### config.mk
export PLATFORM = ihp-sg13g2
export DESIGN_NAME = oclib_drp_arbiter
export DESIGN_NICKNAME = d
export VERILOG_FILES = /design/src/rtl/oclib_drp_arbiter.sv
export SDC_FILE = /design/constraint.sdc
export NUM_CORES = 1
export LEC_CHECK = 0
export ABC_AREA = 1
export ABC_CLOCK_PERIOD_IN_PS = 1200
export BUFFER_PORTS_ARGS = -buffer_cell sg13g2_buf_4
export CAP_MARGIN = 25
export CORE_UTILIZATION = 48
export CTS_CLUSTER_DIAMETER = 30
export DETAILED_ROUTE_END_ITERATION = 8
export MAX_ROUTING_LAYER = Metal4
export PLACE_DENSITY = 0.87
export SLEW_MARGIN = 20
export SYNTH_ARGS = -nofsm -noshare
export SYNTH_HDL_FRONTEND = slang
export SYNTH_SLANG_ARGS = --single-unit
### constraint.sdc
create_clock -name clock -period 1.2 [get_ports clock]
set_input_delay 0.24 -clock clock [delete_from_list [all_inputs] [get_ports clock]]
set_output_delay 0.24 -clock clock [all_outputs]
set_load 0.02 [all_outputs]
### src/rtl/oclib_drp_arbiter.sv
// oclib_drp_arbiter: round-robin sharing of one DRP target among several DRP masters,
// with one buffered request per master, response timeout and overrun reporting.
`timescale 1ns/1ps
`default_nettype none

package oclib_pkg;
  typedef struct packed {
    logic        enable;
    logic        write;
    logic [9:0]  address;
    logic [15:0] wdata;
  } drp_s;

  typedef struct packed {
    logic        ready;
    logic [15:0] rdata;
  } drp_fb_s;
endpackage

module oclib_drp_arbiter #(
  parameter type DrpType       = oclib_pkg::drp_s,
  parameter type DrpFbType     = oclib_pkg::drp_fb_s,
  parameter int  Ports         = 2,
  parameter int  TimeoutCycles = 1023
) (
  input  logic     clock,
  input  logic     resetN,
  input  DrpType   drpIn    [Ports],
  output DrpFbType drpInFb  [Ports],
  output DrpType   drpOut,
  input  DrpFbType drpOutFb,
  output logic     errorTimeout,
  output logic     errorOverrun
);
  localparam int GW = $clog2(Ports);
  localparam int TW = (TimeoutCycles > 0) ? $clog2(TimeoutCycles + 1) : 1;
  localparam logic [GW:0]   PORTS_W   = (GW+1)'(Ports);
  localparam logic [TW-1:0] TIMER_MAX = TW'(TimeoutCycles);

  localparam logic [0:0] StIdle = 1'b0;
  localparam logic [0:0] StWait = 1'b1;

  logic [0:0]       state;
  logic [GW-1:0]    grant;
  logic [GW-1:0]    last_grant;
  logic [GW-1:0]    next_grant;
  logic [TW-1:0]    timer;
  logic [Ports-1:0] pending;
  logic [Ports-1:0] req_en;
  logic [Ports-1:0] done_clr;
  DrpType           req [Ports];
  logic             any_pending;
  logic             resp_ok;
  logic             resp_expired;
  logic             finish;
  logic             found;
  logic [GW:0]      cand;

  assign any_pending  = |pending;
  assign resp_ok      = (state == StWait) && drpOutFb.ready;
  // A response arriving in the expiry cycle wins over the timeout.
  assign resp_expired = (TimeoutCycles > 0) && (state == StWait) && !drpOutFb.ready &&
                        (timer == TIMER_MAX);
  assign finish       = resp_ok || resp_expired;

  always_comb begin
    for (int p = 0; p < Ports; p++) begin
      req_en[p]   = drpIn[p].enable;
      done_clr[p] = finish && (grant == GW'(p));
    end
  end

  // Round-robin search starting just after the previously served port.
  always_comb begin
    next_grant = last_grant;
    found      = 1'b0;
    cand       = '0;
    for (int i = 1; i <= Ports; i++) begin
      cand = {1'b0, last_grant} + (GW+1)'(i);
      if (cand >= PORTS_W) cand = cand - PORTS_W;
      if (!found && pending[cand[GW-1:0]]) begin
        found      = 1'b1;
        next_grant = cand[GW-1:0];
      end
    end
  end

  always_ff @(posedge clock or negedge resetN) begin
    if (!resetN) begin
      pending      <= '0;
      errorOverrun <= 1'b0;
      for (int p = 0; p < Ports; p++) req[p] <= '0;
    end else begin
      errorOverrun <= |(req_en & pending & ~done_clr);
      for (int p = 0; p < Ports; p++) begin
        if (req_en[p] && (!pending[p] || done_clr[p])) begin
          pending[p] <= 1'b1;
          req[p]     <= drpIn[p];
        end else if (done_clr[p]) begin
          pending[p] <= 1'b0;
        end
      end
    end
  end

  always_ff @(posedge clock or negedge resetN) begin
    if (!resetN) begin
      state        <= StIdle;
      grant        <= '0;
      last_grant   <= GW'(Ports - 1);
      timer        <= '0;
      drpOut       <= '0;
      errorTimeout <= 1'b0;
      for (int p = 0; p < Ports; p++) drpInFb[p] <= '0;
    end else begin
      drpOut       <= '0;
      errorTimeout <= 1'b0;
      for (int p = 0; p < Ports; p++) drpInFb[p] <= '0;
      case (state)
        StIdle: begin
          if (any_pending) begin
            grant         <= next_grant;
            drpOut        <= req[next_grant];
            drpOut.enable <= 1'b1;
            timer         <= '0;
            state         <= StWait;
          end
        end
        StWait: begin
          if (finish) begin
            drpInFb[grant].ready <= 1'b1;
            drpInFb[grant].rdata <= resp_ok ? drpOutFb.rdata : '1;
            errorTimeout         <= !resp_ok;
            last_grant           <= grant;
            state                <= StIdle;
          end else if (TimeoutCycles > 0) begin
            timer <= timer + TW'(1);
          end
        end
        default: state <= StIdle;
      endcase
    end
  end
endmodule

`default_nettype wire
# Word-level counts from Yosys, hierarchy flattened
# Cells that the tools add are included.
# W data, S select, Z words.
# classes
order_cmp	7
muxes	34
n_addsub	5
shifts	0
multipliers	0
div_mod_pow	0
n_reduce_logical	24
eq_ne	3
bitwise	7
# ops
operator	n
$mux W27	3
$mux W34	2
$mux W28	2
$bwmux W34	1
$demux W17 S1	2
$mux W16	2
$mux W10	2
$pmux W10 S2	1
$mux W1	17
$mux W17	1
$add A10 B1 Y10 const B	1
$eq A10 B10 Y1 const B	1
$logic_and A1 B1 Y1	9
$ge A2 B2 Y1 const B	4
$reduce_and A2 Y1	3
$logic_not A1 Y1	5
$and A2 B2 Y2	2
$lt A1 B2 Y1 const B	2
$ne A2 B2 Y1 const B	2
$not A1 Y2	2
$reduce_bool A2 Y1	2
$reduce_or A2 Y1	2
$logic_or A1 B1 Y1	3
$add A1 B1 Y2 const B	1
6 further kinds	8
# totals
out_inout_bits	64
mem_count	0
latch_bits	0
ramBits	0
word_cells	102
romBits	0
reg_bits	133

# Depth between registers and ports, before layout
# Gate-level depths: netlist of the first run.
# depth
word_depth	15
mapped_depth	10
depth_no_buf	9

# Least setup slack after synthesis of the first run
# No wires, ideal clock.
# synth_timing
path_kind	flip-flop to flip-flop
from	register timer[1]
to	register req[10] (netlist name)
setup_slack_ps	-54
period_less_slack_ps	1254
t_arrival_ps	1135
setup_ps	118
stages_incl_launch_ff	11
t_required_ps	1082
cell_sequence	dfrbpq_1 nand3_1 nor3_2 nand4_1 nand2_1 nand2_2 nand2_2 buf_2 buf_8 nand3_1 nand2_1
# synth_via
elab_chain_len	6
# synth_lines
element	line_no	rtl
start, declared	47	logic [TW-1:0] timer;
start signal, assigned	137	timer <= timer + TW'(1);
$eq A10 B10 Y1	63	(timer == TIMER_MAX);
$logic_and A1 B1 Y1	62	assign resp_expired = (TimeoutCycles > 0) && (state == StWait) && !drpOutFb.ready &&
$logic_or A1 B1 Y1	64	assign finish = resp_ok || resp_expired;
$logic_and A1 B1 Y1	69	done_clr[p] = finish && (grant == GW'(p));
$logic_or A1 B1 Y1	96	if (req_en[p] && (!pending[p] || done_clr[p])) begin
$logic_and A1 B1 Y1	96	
end signal, assigned by index	98	req[p] <= drpIn[p];
end, declared	51	DrpType req [Ports];
# Every way passes these cells.
# A chain may end at the register's enable or synchronous reset.

# Final worst setup path of the first run
# layout_timing
from	register timer[2]
to	register req[18] (netlist name)
# The elaborated chain is that of the path after synthesis.

==> metrics.csv, run 1 <==
metric,value,unit
grt ovf,0,
Rel. slew slack,90.45,%
Root Driver,buf_8,
Die X,177.7,um
Leak,486.4,nW
worst-margin pin slew,0.2396,ns
Avg Vias per Cell,5.944,
area of the multi-input gates,0.002974,mm^2
Clock power frac,29.5,%
Power per Cell Area,1294,mW/mm^2
total power,19.06,mW
Layout fillers,749,
Total GRT Usage,14.35,%
GRT Metal2 Usage,27.88,%
Nets,894,
hold_sp,drpIn[3],
Startpoint Class,register,
routing usage on Metal3,14.86,%
Die Y,177.7,um
Global Route Metal4 Usage,0.1580,%
effective utilization at floorplan,49.17,%
Num CTS Buffers,49,
gpl congestion,0.6507,
Fmax,0.7477,GHz
sequential power share,46.0,%
"antenna viol nets, final",0,
Synth area leaders,"dfrbpq_1, nand2_1, a21oi_1",
most crowded layer after global routing,Metal2,
Clock Latency Late Sink,0.36,ns
syn nets,620,
Yosys reg bits,133,
CP arrival,1.57,ns
crit share post-route,111.5,%
most frequent cells in the layout,"buf_4, dfrbpq_1, nand2_1, buf_1, inv_1",
switching pwr,4.735,mW
share of the synthesized area in the top cell type,66.69,%
fraction of layout cells with a size suffix above 1,38.44,%
HP Class,in -> reg,
fin crit period,1.337,ns
drt pass-1 iters,4,
top fanout value on the critical path,8,
max-fanout violation count,1,
Mapped Area,0.009771,mm^2
core area,0.01987,mm^2
Logic pwr share,24.5,%
FF+latch area,0.006516,mm^2
pre-CTS WS,-0.1213,ns
initial antenna violation count,0,
"commonest non-fill, non-tap cell in the layout",buf_4,
Final Worst Setup Slack,-0.1375,ns
final wirelength,24.64,mm
WHS Path Cells,3,
Buffers on Ports,138,
synthesized instance count,545,
Routed WL per cell,29.98,um
clk sinks,133,
global-route wire length before repair,36.70,mm
Setup CP Type,reg -> reg,
Worst Setup End Kind,register,
drc violations,0,
Fin. Hold Viols,0,
Clock Skews,0.007483,ns
Finished Core Util,74.12,%
clock slew at the register clock pins of the worst setup and hold paths,0.02,ns
Site Rows,37,
hpwl dp,16.42,mm
largest net degree at the start of global routing,17,
Synth Warn #,1,
Inserted Diodes,0,
failing checks,"max-fanout violations, negative setup slack",
Max VDD drop,18.12,mV
Die Area,0.03157,mm^2
R2R Path Start,timer[2]$_DFFE_PN0P_,
total number of vias,4886,
vias in the first global route,4931,
drt initial violations,345,
Int Power,14.32,mW
Required @ worst endpoint,1.43,ns
P&R area growth vs syn,50.75,%
# setup viols final,82,
Tap Cells,0,
Clock Tree Buf Depth,3,
RSZ-0062 raised after global routing,true,
fin. max-slew vios,0,
Synth Area per Inst,17.93,um^2
CTS tree,done,
Reg2Reg Setup Slack,-0.14,ns
H-tree depth,5,
register area share after synthesis,66.69,%
Cell variety after synth,16,
Sw Ratio,24.84,%
MaxCap Viol Count,0,
FF-to-FF path depth,10,
hold endpoint,req[3]$_DFFE_PN0P_,
io pins,139,
RR Endpoint,req[18]$_DFFE_PN0P_,
biggest area consumer among synthesized cells,dfrbpq_1,
status,finished with violations,
## worst max-delay path by stage
stage / start / endpoint / depth (start not counted)
final: timer[2]$_DFFE_PN0P_ / req[18]$_DFFE_PN0P_ / 10
after global routing: timer[2]$_DFFE_PN0P_ / req[18]$_DFFE_PN0P_ / 10
after CTS: timer[1]$_DFFE_PN0P_ / req[9]$_DFFE_PN0P_ / 10
after detailed placement: timer[2]$_DFFE_PN0P_ / timer[9]$_DFFE_PN0P_ / 10
after global placement: drpOutFb[16] / req[48]$_DFFE_PN0P_ / 10
after floorplan: timer[1]$_DFFE_PN0P_ / req[31]$_DFFE_PN0P_ / 10
## state kept, by name, summed over array words and instances (netlist names), 2 cells and up
signal / cells
req: 54
drpOut: 28
drpInFb: 34
timer: 10
pending: 2
## through the flow
step	TNS, ns	area [um^2]	std cells	hold WS, ns
global placement	-1.029	12460	751	0.2743
detailed placement	-6.990	12460	751	0.2781
global route	-13.29	14730	822	0.02429
floorplan	-1.470	9776	545	0.2656
finish	-5.530	14730	822	0.05401
CTS	-7.232	14460	818	0.03555
## power groups by stage
stage	Combinational [mW]	Sequential [mW]	Clock, mW
after global routing	5.08	8.87	5.85
after global placement	3.78	8.70	0
after CTS	4.37	8.73	5.61
after detailed placement	3.94	8.74	0
final	4.67	8.77	5.62
after floorplan	1.66	8.95	0
## routing by layer
metal	up-vias	routed length, um
Metal1	2437	-
Metal2	2277	13410
Metal3	172	10030
Metal4	0	1204
Metal5	-	0
## worst max-delay path, cell delays in order (launching register included)
cell and delay (ns):
dfrbpq_1 0.18, nand3_1 0.12, nor3_2 0.12, nand4_1 0.18, nand2_2 0.10, nand2_2 0.07, nand2_2 0.07, nand2_2 0.13
buf_4 0.13, nand2_1 0.05, nand2_1 0.06
## layout make-up
class,instances,area share [%]
clock inverter,5,0.1848
multi-input combinational,315,20.19
clock buffer,49,10.21
timing repair buffer,256,22.76
inverter,64,2.414
sequential,133,44.24
## cells by family (layout without fill, tap and decap cells)
logic type | count (synthesis) | in the layout | share of synthesized area, %
compound gates | 107 | 107 | 9.972
buf+inv | 97 | 374 | 6.295
simple gates | 208 | 208 | 17.05
flops | 133 | 133 | 66.69
## cell usage after synthesis, drive strengths merged
cell,instances
dfrbpq,133
nand2,127
a21oi,70
nand3,66
inv,64
o21ai,36
buf,33
nor2,8
nand2b,4
nor3,2
a21o,1
nand4,1
## repair_timing
item | 4_1_cts | 5_1_grt
resized for setup | 65 | 60
pin swaps | 7 | 9
hold buffers | 0 | 0
setup buffers | 13 | 7
setup endpoints to repair | 96 | 113
Power figures use the tool's default switching activity.
==> inputs of run 2 (changes only) <==
REMOVE_ABC_BUFFERS = 1   (was default)
==> metrics.csv, run 2 (synthesis gave the netlist of run 1 again) <==
metric,value,unit,change
# setup viols final,89,,+8.5%
hpwl dp,16.06,mm,-2.2%
Fmax,0.7494,GHz,+0.23%
Clock Skews,0.01646,ns,+0.008981 ns
"commonest non-fill, non-tap cell in the layout",buf_4,,
clock slew at the register clock pins of the worst setup and hold paths,0.02,ns,about the same
P&R area growth vs syn,53.41,%,
Inserted Diodes,0,,unchanged
H-tree depth,5,,unchanged
worst-margin pin slew,0.2486,ns,+0.009050 ns
largest net degree at the start of global routing,17,,unchanged
Num CTS Buffers,49,,unchanged
top fanout value on the critical path,5,,-3
Top reg by flops,req,,
Rel. slew slack,90.08,%,-0.36 points
Buffers on Ports,138,,unchanged
final wirelength,22.40,mm,-9.1%
Site Rows,37,,unchanged
total power,19.31,mW,+1.3%
grt ovf,0,,unchanged
Power per Cell Area,1288,mW/mm^2,-0.46%
Fin. Hold Viols,0,,unchanged
Startpoint Class,register,,
Finished Core Util,75.43,%,+1.3 points
gpl congestion,0.6893,,+5.9%
"antenna viol nets, final",0,,unchanged
Metal2 wire length,11.95,mm,-11%
Total GRT Usage,12.65,%,-1.7 points
Avg Vias per Cell,5.689,,-4.3%
CP arrival,1.58,ns,about the same
crit share post-route,111.2,%,-0.26 points
Required @ worst endpoint,1.45,ns,+0.02 ns
Root Driver,buf_8,,
fraction of layout cells with a size suffix above 1,39.88,%,+1.4 points
global-route wire length before repair,33.24,mm,-9.4%
routed wl Metal4,609,um,-49%
Tap Cells,0,,unchanged
Final Worst Setup Slack,-0.1344,ns,+0.003068 ns
Die Area,0.03157,mm^2,unchanged
drt initial violations,343,,-0.58%
total number of vias,4722,,-3.4%
vias in the first global route,4808,,-2.5%
effective utilization at floorplan,49.17,%,unchanged
initial antenna violation count,0,,unchanged
Worst Setup End Kind,register,,
failing checks,"max-fanout violations, negative setup slack",,
core area,0.01987,mm^2,unchanged
Nets,902,,+0.89%
Largest regs,"req (54), drpInFb (34), drpOut (28)",,
clk sinks,133,,unchanged
hold slack,0.04599,ns,-0.008021 ns
RSZ-0062 raised after global routing,true,,
Clock Tree Buf Depth,3,,unchanged
Die X,177.7,um,unchanged
io pins,139,,unchanged
WL Metal3,9.849,mm,-1.8%
Setup CP Type,reg -> reg,,
Clock Latency Late Sink,0.37,ns,about the same
Die Y,177.7,um,unchanged
drt pass-1 iters,4,,unchanged
MaxCap Viol Count,0,,unchanged
max reg flops,54,,unchanged
status,finished with violations,,
Leak,483.2,nW,-0.65%
Routed WL per cell,26.99,um,-10%
HP Class,in -> reg,,
max-fanout violation count,1,,unchanged
fin. max-slew vios,0,,unchanged
fin crit period,1.334,ns,-0.003068 ns
most frequent cells in the layout,"buf_4, dfrbpq_1, buf_1, inv_1, nand2_2",,
drc violations,0,,unchanged
Max VDD drop,11.40,mV,-37%
CTS tree,done,,
DR top layer,Metal4,,
Final TNS setup,-6.671,ns,-1.141 ns
-- run 2: cell types whose count changed in the layout (fill, tap and decap cells not counted), moves of 3 or more --
cell,before,now
buf_1,74,71
buf_8,50,59
a21oi_2,27,15
nand2_1,78,60
nand2_2,49,67
a21oi_1,43,55
-- run 2: final timing paths --
check	cells past startpoint	to	slack, ns	start
worst min register to register	2	req[48]$_DFFE_PN0P_	0.29	req[48]$_DFFE_PN0P_
worst max-delay path	12	req[6]$_DFFE_PN0P_	-0.13	timer[0]$_DFFE_PN0P_
worst max register to register	12	req[6]$_DFFE_PN0P_	-0.13	timer[0]$_DFFE_PN0P_
max in group asynchronous	3	drpInFb[21]$_DFF_PN0_	0.63	resetN
min in group asynchronous	1	timer[1]$_DFFE_PN0P_	0.10	resetN
worst min-delay path	3	req[50]$_DFFE_PN0P_	0.05	drpIn[50]
-- run 2: timing repair --
item	in CTS	in global routing
setup buffers	7	14
gates resized for setup	36	101
pin swaps	7	6
hold buffers	0	0
endpoints found under the setup margin	84	93
-- run 2: area by class of cell --
cell class,count,area [um^2]
repair buffers,264,3629
clock buffers,49,1504
multi-input cells,315,2959
fillers,703,4883
inverters,64,350.2
flip-flops and latches,133,6519
clock inverters,5,27.22
-- run 2: where the power goes --
part           internal, mW  total [mW]  switching [mW]
sequential             8.24        8.79           0.555
clock                  3.96        5.52            1.57
combinational          2.45        4.99            2.54
total                  14.6        19.3            4.66
-- run 2: critical path, stage by stage (launching register included) --
cell      delay [ns]
dfrbpq_1        0.18
nand3_1         0.10
buf_1           0.10
nor3_2          0.11
nand4_1         0.14
nand2_2         0.09
nand2_2         0.06
nand2_2         0.07
nand2_2         0.09
buf_8           0.11
buf_2           0.08
nand2_2         0.04
nand2_2         0.05
-- run 2: metal layers --
layer	track usage, %	vias to the layer above
Metal1	-	2446
Metal5	-	-
Metal2	23.21	2169
Metal3	14.25	107
Metal4	0.02873	0
-- run 2: stage by stage --
step	worst slack (ns)	area (um^2)	std cells
floorplan	-0.7823	9504	512
global placement	-0.07549	12540	755
detailed placement	-0.1055	12540	755
CTS	-0.05281	14290	816
global route	-0.2176	14990	830
finish	-0.1344	14990	830
==> inputs of run 3 (changes only) <==
GPL_TIMING_DRIVEN = 0   (was default)
==> metrics.csv, run 3 (synthesis gave the netlist of run 1 again) <==
metric,value,unit,change
Top reg by flops,req,,
Int Power,14.72,mW,+0.53%
Clock Skews,0.008494,ns,-0.007970 ns
top fanout value on the critical path,8,,+3
total number of vias,4885,,+3.5%
most frequent cells in the layout,"buf_4, dfrbpq_1, nand2_2, buf_1, inv_1",,
cts hold-fix bufs,0,,unchanged
hpwl dp,16.61,mm,+3.4%
sequential power share,44.8,%,-0.7 points
Clock Tree Buf Depth,3,,unchanged
Nets,900,,-0.22%
Fmax,0.6110,GHz,-18%
drt initial violations,322,,-6.1%
P&R area growth vs syn,55.08,%,
# setup viols final,101,,+13%
hold_sp,drpIn[7],,
initial antenna violation count,0,,unchanged
drc violations,0,,unchanged
Final Worst Setup Slack,-0.4366,ns,-0.3022 ns
Avg Vias per Cell,5.900,,+3.7%
fin. max-slew vios,0,,unchanged
Startpoint Class,register,,
Num CTS Buffers,49,,unchanged
io pins,139,,unchanged
HP Class,in -> reg,,
effective utilization at floorplan,49.17,%,unchanged
Leak,465.7,nW,-3.6%
MaxCap Viol Count,0,,unchanged
Largest regs,"req (54), drpInFb (34), drpOut (28)",,
final wirelength,25.46,mm,+14%
Die Area,0.03157,mm^2,unchanged
worst-margin pin slew,0.2518,ns,+0.003201 ns
fin crit period,1.637,ns,+0.3022 ns
Site Rows,37,,unchanged
Worst Setup End Kind,register,,
Inserted Diodes,0,,unchanged
Max VDD drop,11.51,mV,+1.0%
CP arrival,1.88,ns,+0.30 ns
"non-filler cells, final",828,,-0.24%
vias in the first global route,4960,,+3.2%
global-route wire length before repair,36.54,mm,+9.9%
RSZ-0062 raised after global routing,true,,
Clock power frac,28.5,%,about the same
Fin. Hold Viols,0,,unchanged
WHS Path Cells,3,,unchanged
Die X,177.7,um,unchanged
dpl cells,726,,-3.8%
grt ovf,0,,unchanged
max reg flops,54,,unchanged
clk sinks,133,,unchanged
Sw Ratio,25.22,%,+1.1 points
status,finished with violations,,
Reg2Reg Setup Slack,-0.44,ns,-0.30 ns
gpl congestion,0.6930,,+0.54%
Required @ worst endpoint,1.44,ns,about the same
hold endpoint,req[7]$_DFFE_PN0P_,,
Final TNS setup,-29.89,ns,-23.22 ns
CTS tree,done,,
fraction of layout cells with a size suffix above 1,42.39,%,+2.5 points
Root Driver,buf_8,,
RR Endpoint,req[6]$_DFFE_PN0P_,,
Die Y,177.7,um,unchanged
switching pwr,4.964,mW,+6.4%
failing checks,"max-fanout violations, negative setup slack",,
largest net degree at the start of global routing,17,,unchanged
Logic pwr share,26.7,%,+0.8 points
max-fanout violation count,1,,unchanged
Total GRT Usage,14.25,%,+1.6 points
H-tree depth,5,,unchanged
Buffers on Ports,138,,unchanged
drt pass-1 iters,4,,unchanged
Setup CP Type,reg -> reg,,
crit share post-route,136.4,%,+25 points
"antenna viol nets, final",0,,unchanged
Power per Cell Area,1299,mW/mm^2,+0.86%
"commonest non-fill, non-tap cell in the layout",buf_4,,
Clock Latency Late Sink,0.36,ns,about the same
Routed WL per cell,30.75,um,+14%
Rel. slew slack,89.96,%,-0.13 points
FF-to-FF path depth,14,,+2
core area,0.01987,mm^2,unchanged
Tap Cells,0,,unchanged
hold slack,0.05385,ns,+0.007864 ns
R2R Path Start,timer[1]$_DFFE_PN0P_,,
clock slew at the register clock pins of the worst setup and hold paths,0.03,ns,about the same
-- run 3: worst max-delay path, stage by stage, from the launching register on --
cell	delay [ns]
dfrbpq_2	0.19
nand3_1	0.15
nor3_2	0.14
nand4_1	0.18
nand2_2	0.09
buf_1	0.09
nand2_2	0.07
buf_8	0.09
nand2_2	0.06
buf_8	0.09
nand2_2	0.08
buf_8	0.11
buf_16	0.08
nand2_2	0.04
nand2_2	0.04
-- run 3: stage by stage --
| step | cell area (um^2) | power, mW | utilization, % | setup WS, ns |
|---|---|---|---|---|
| finish | 15150 | 19.68 | 76.25 | -0.4366 |
| global route | 15150 | 20.42 | 76.25 | -0.5193 |
| CTS | 14560 | 18.82 | 73.28 | -0.3562 |
| detailed placement | 12060 | 12.40 | 60.68 | -1.224 |
| global placement | 11510 | 11.87 | 57.91 | -1.714 |
| floorplan | 9504 | 10.45 | - | -0.7823 |
-- run 3: layout make-up --
cell class / instances / area [um^2]
Fill cell: 744 / 4719
Timing Repair Buffer: 262 / 3676
Clock buffer: 49 / 1504
Multi-Input combinational cell: 315 / 3072
Sequential cell: 133 / 6519
Clock inverter: 5 / 27.22
Inverter: 64 / 353.8
-- run 3: what timing repair did --
item                       4_1_cts  5_1_grt
cloned                           0        0
hold endpoints to repair         0        0
pin swaps                        5       11
setup endpoints to repair      115      110
setup buffers                   70       24
resized for setup              134       96
-- run 3: how the worst max path moves through the flow --
stage,start,to,slack (ns),cells after the start
after global placement,timer[1]$_DFFE_PN0P_,req[42]$_DFFE_PN0P_,-1.71,9
after detailed placement,timer[1]$_DFFE_PN0P_,req[50]$_DFFE_PN0P_,-1.22,14
after global routing,timer[1]$_DFFE_PN0P_,req[21]$_DFFE_PN0P_,-0.52,14
final,timer[1]$_DFFE_PN0P_,req[6]$_DFFE_PN0P_,-0.44,14
after floorplan,timer[1]$_DFFE_PN0P_,req[28]$_DFFE_PN0P_,-0.78,9
after CTS,timer[1]$_DFFE_PN0P_,req[28]$_DFFE_PN0P_,-0.36,14
-- run 3: metal layers --
metal / track usage [%] / wire length (um)
Metal2: 26.63 / 13480
Metal3: 15.42 / 10650
Metal4: 0.3447 / 1330
Metal5: - / 0
-- run 3: power by group through the flow --
stage                     Clock, mW  Sequential, mW  Combinational (mW)
after global placement            0            8.67                3.20
after floorplan                   0            8.94                1.50
final                          5.61            8.81                5.26
after detailed placement          0            8.74                3.66
after global routing           5.83            8.89                5.69
after CTS                      5.58            8.76                4.47
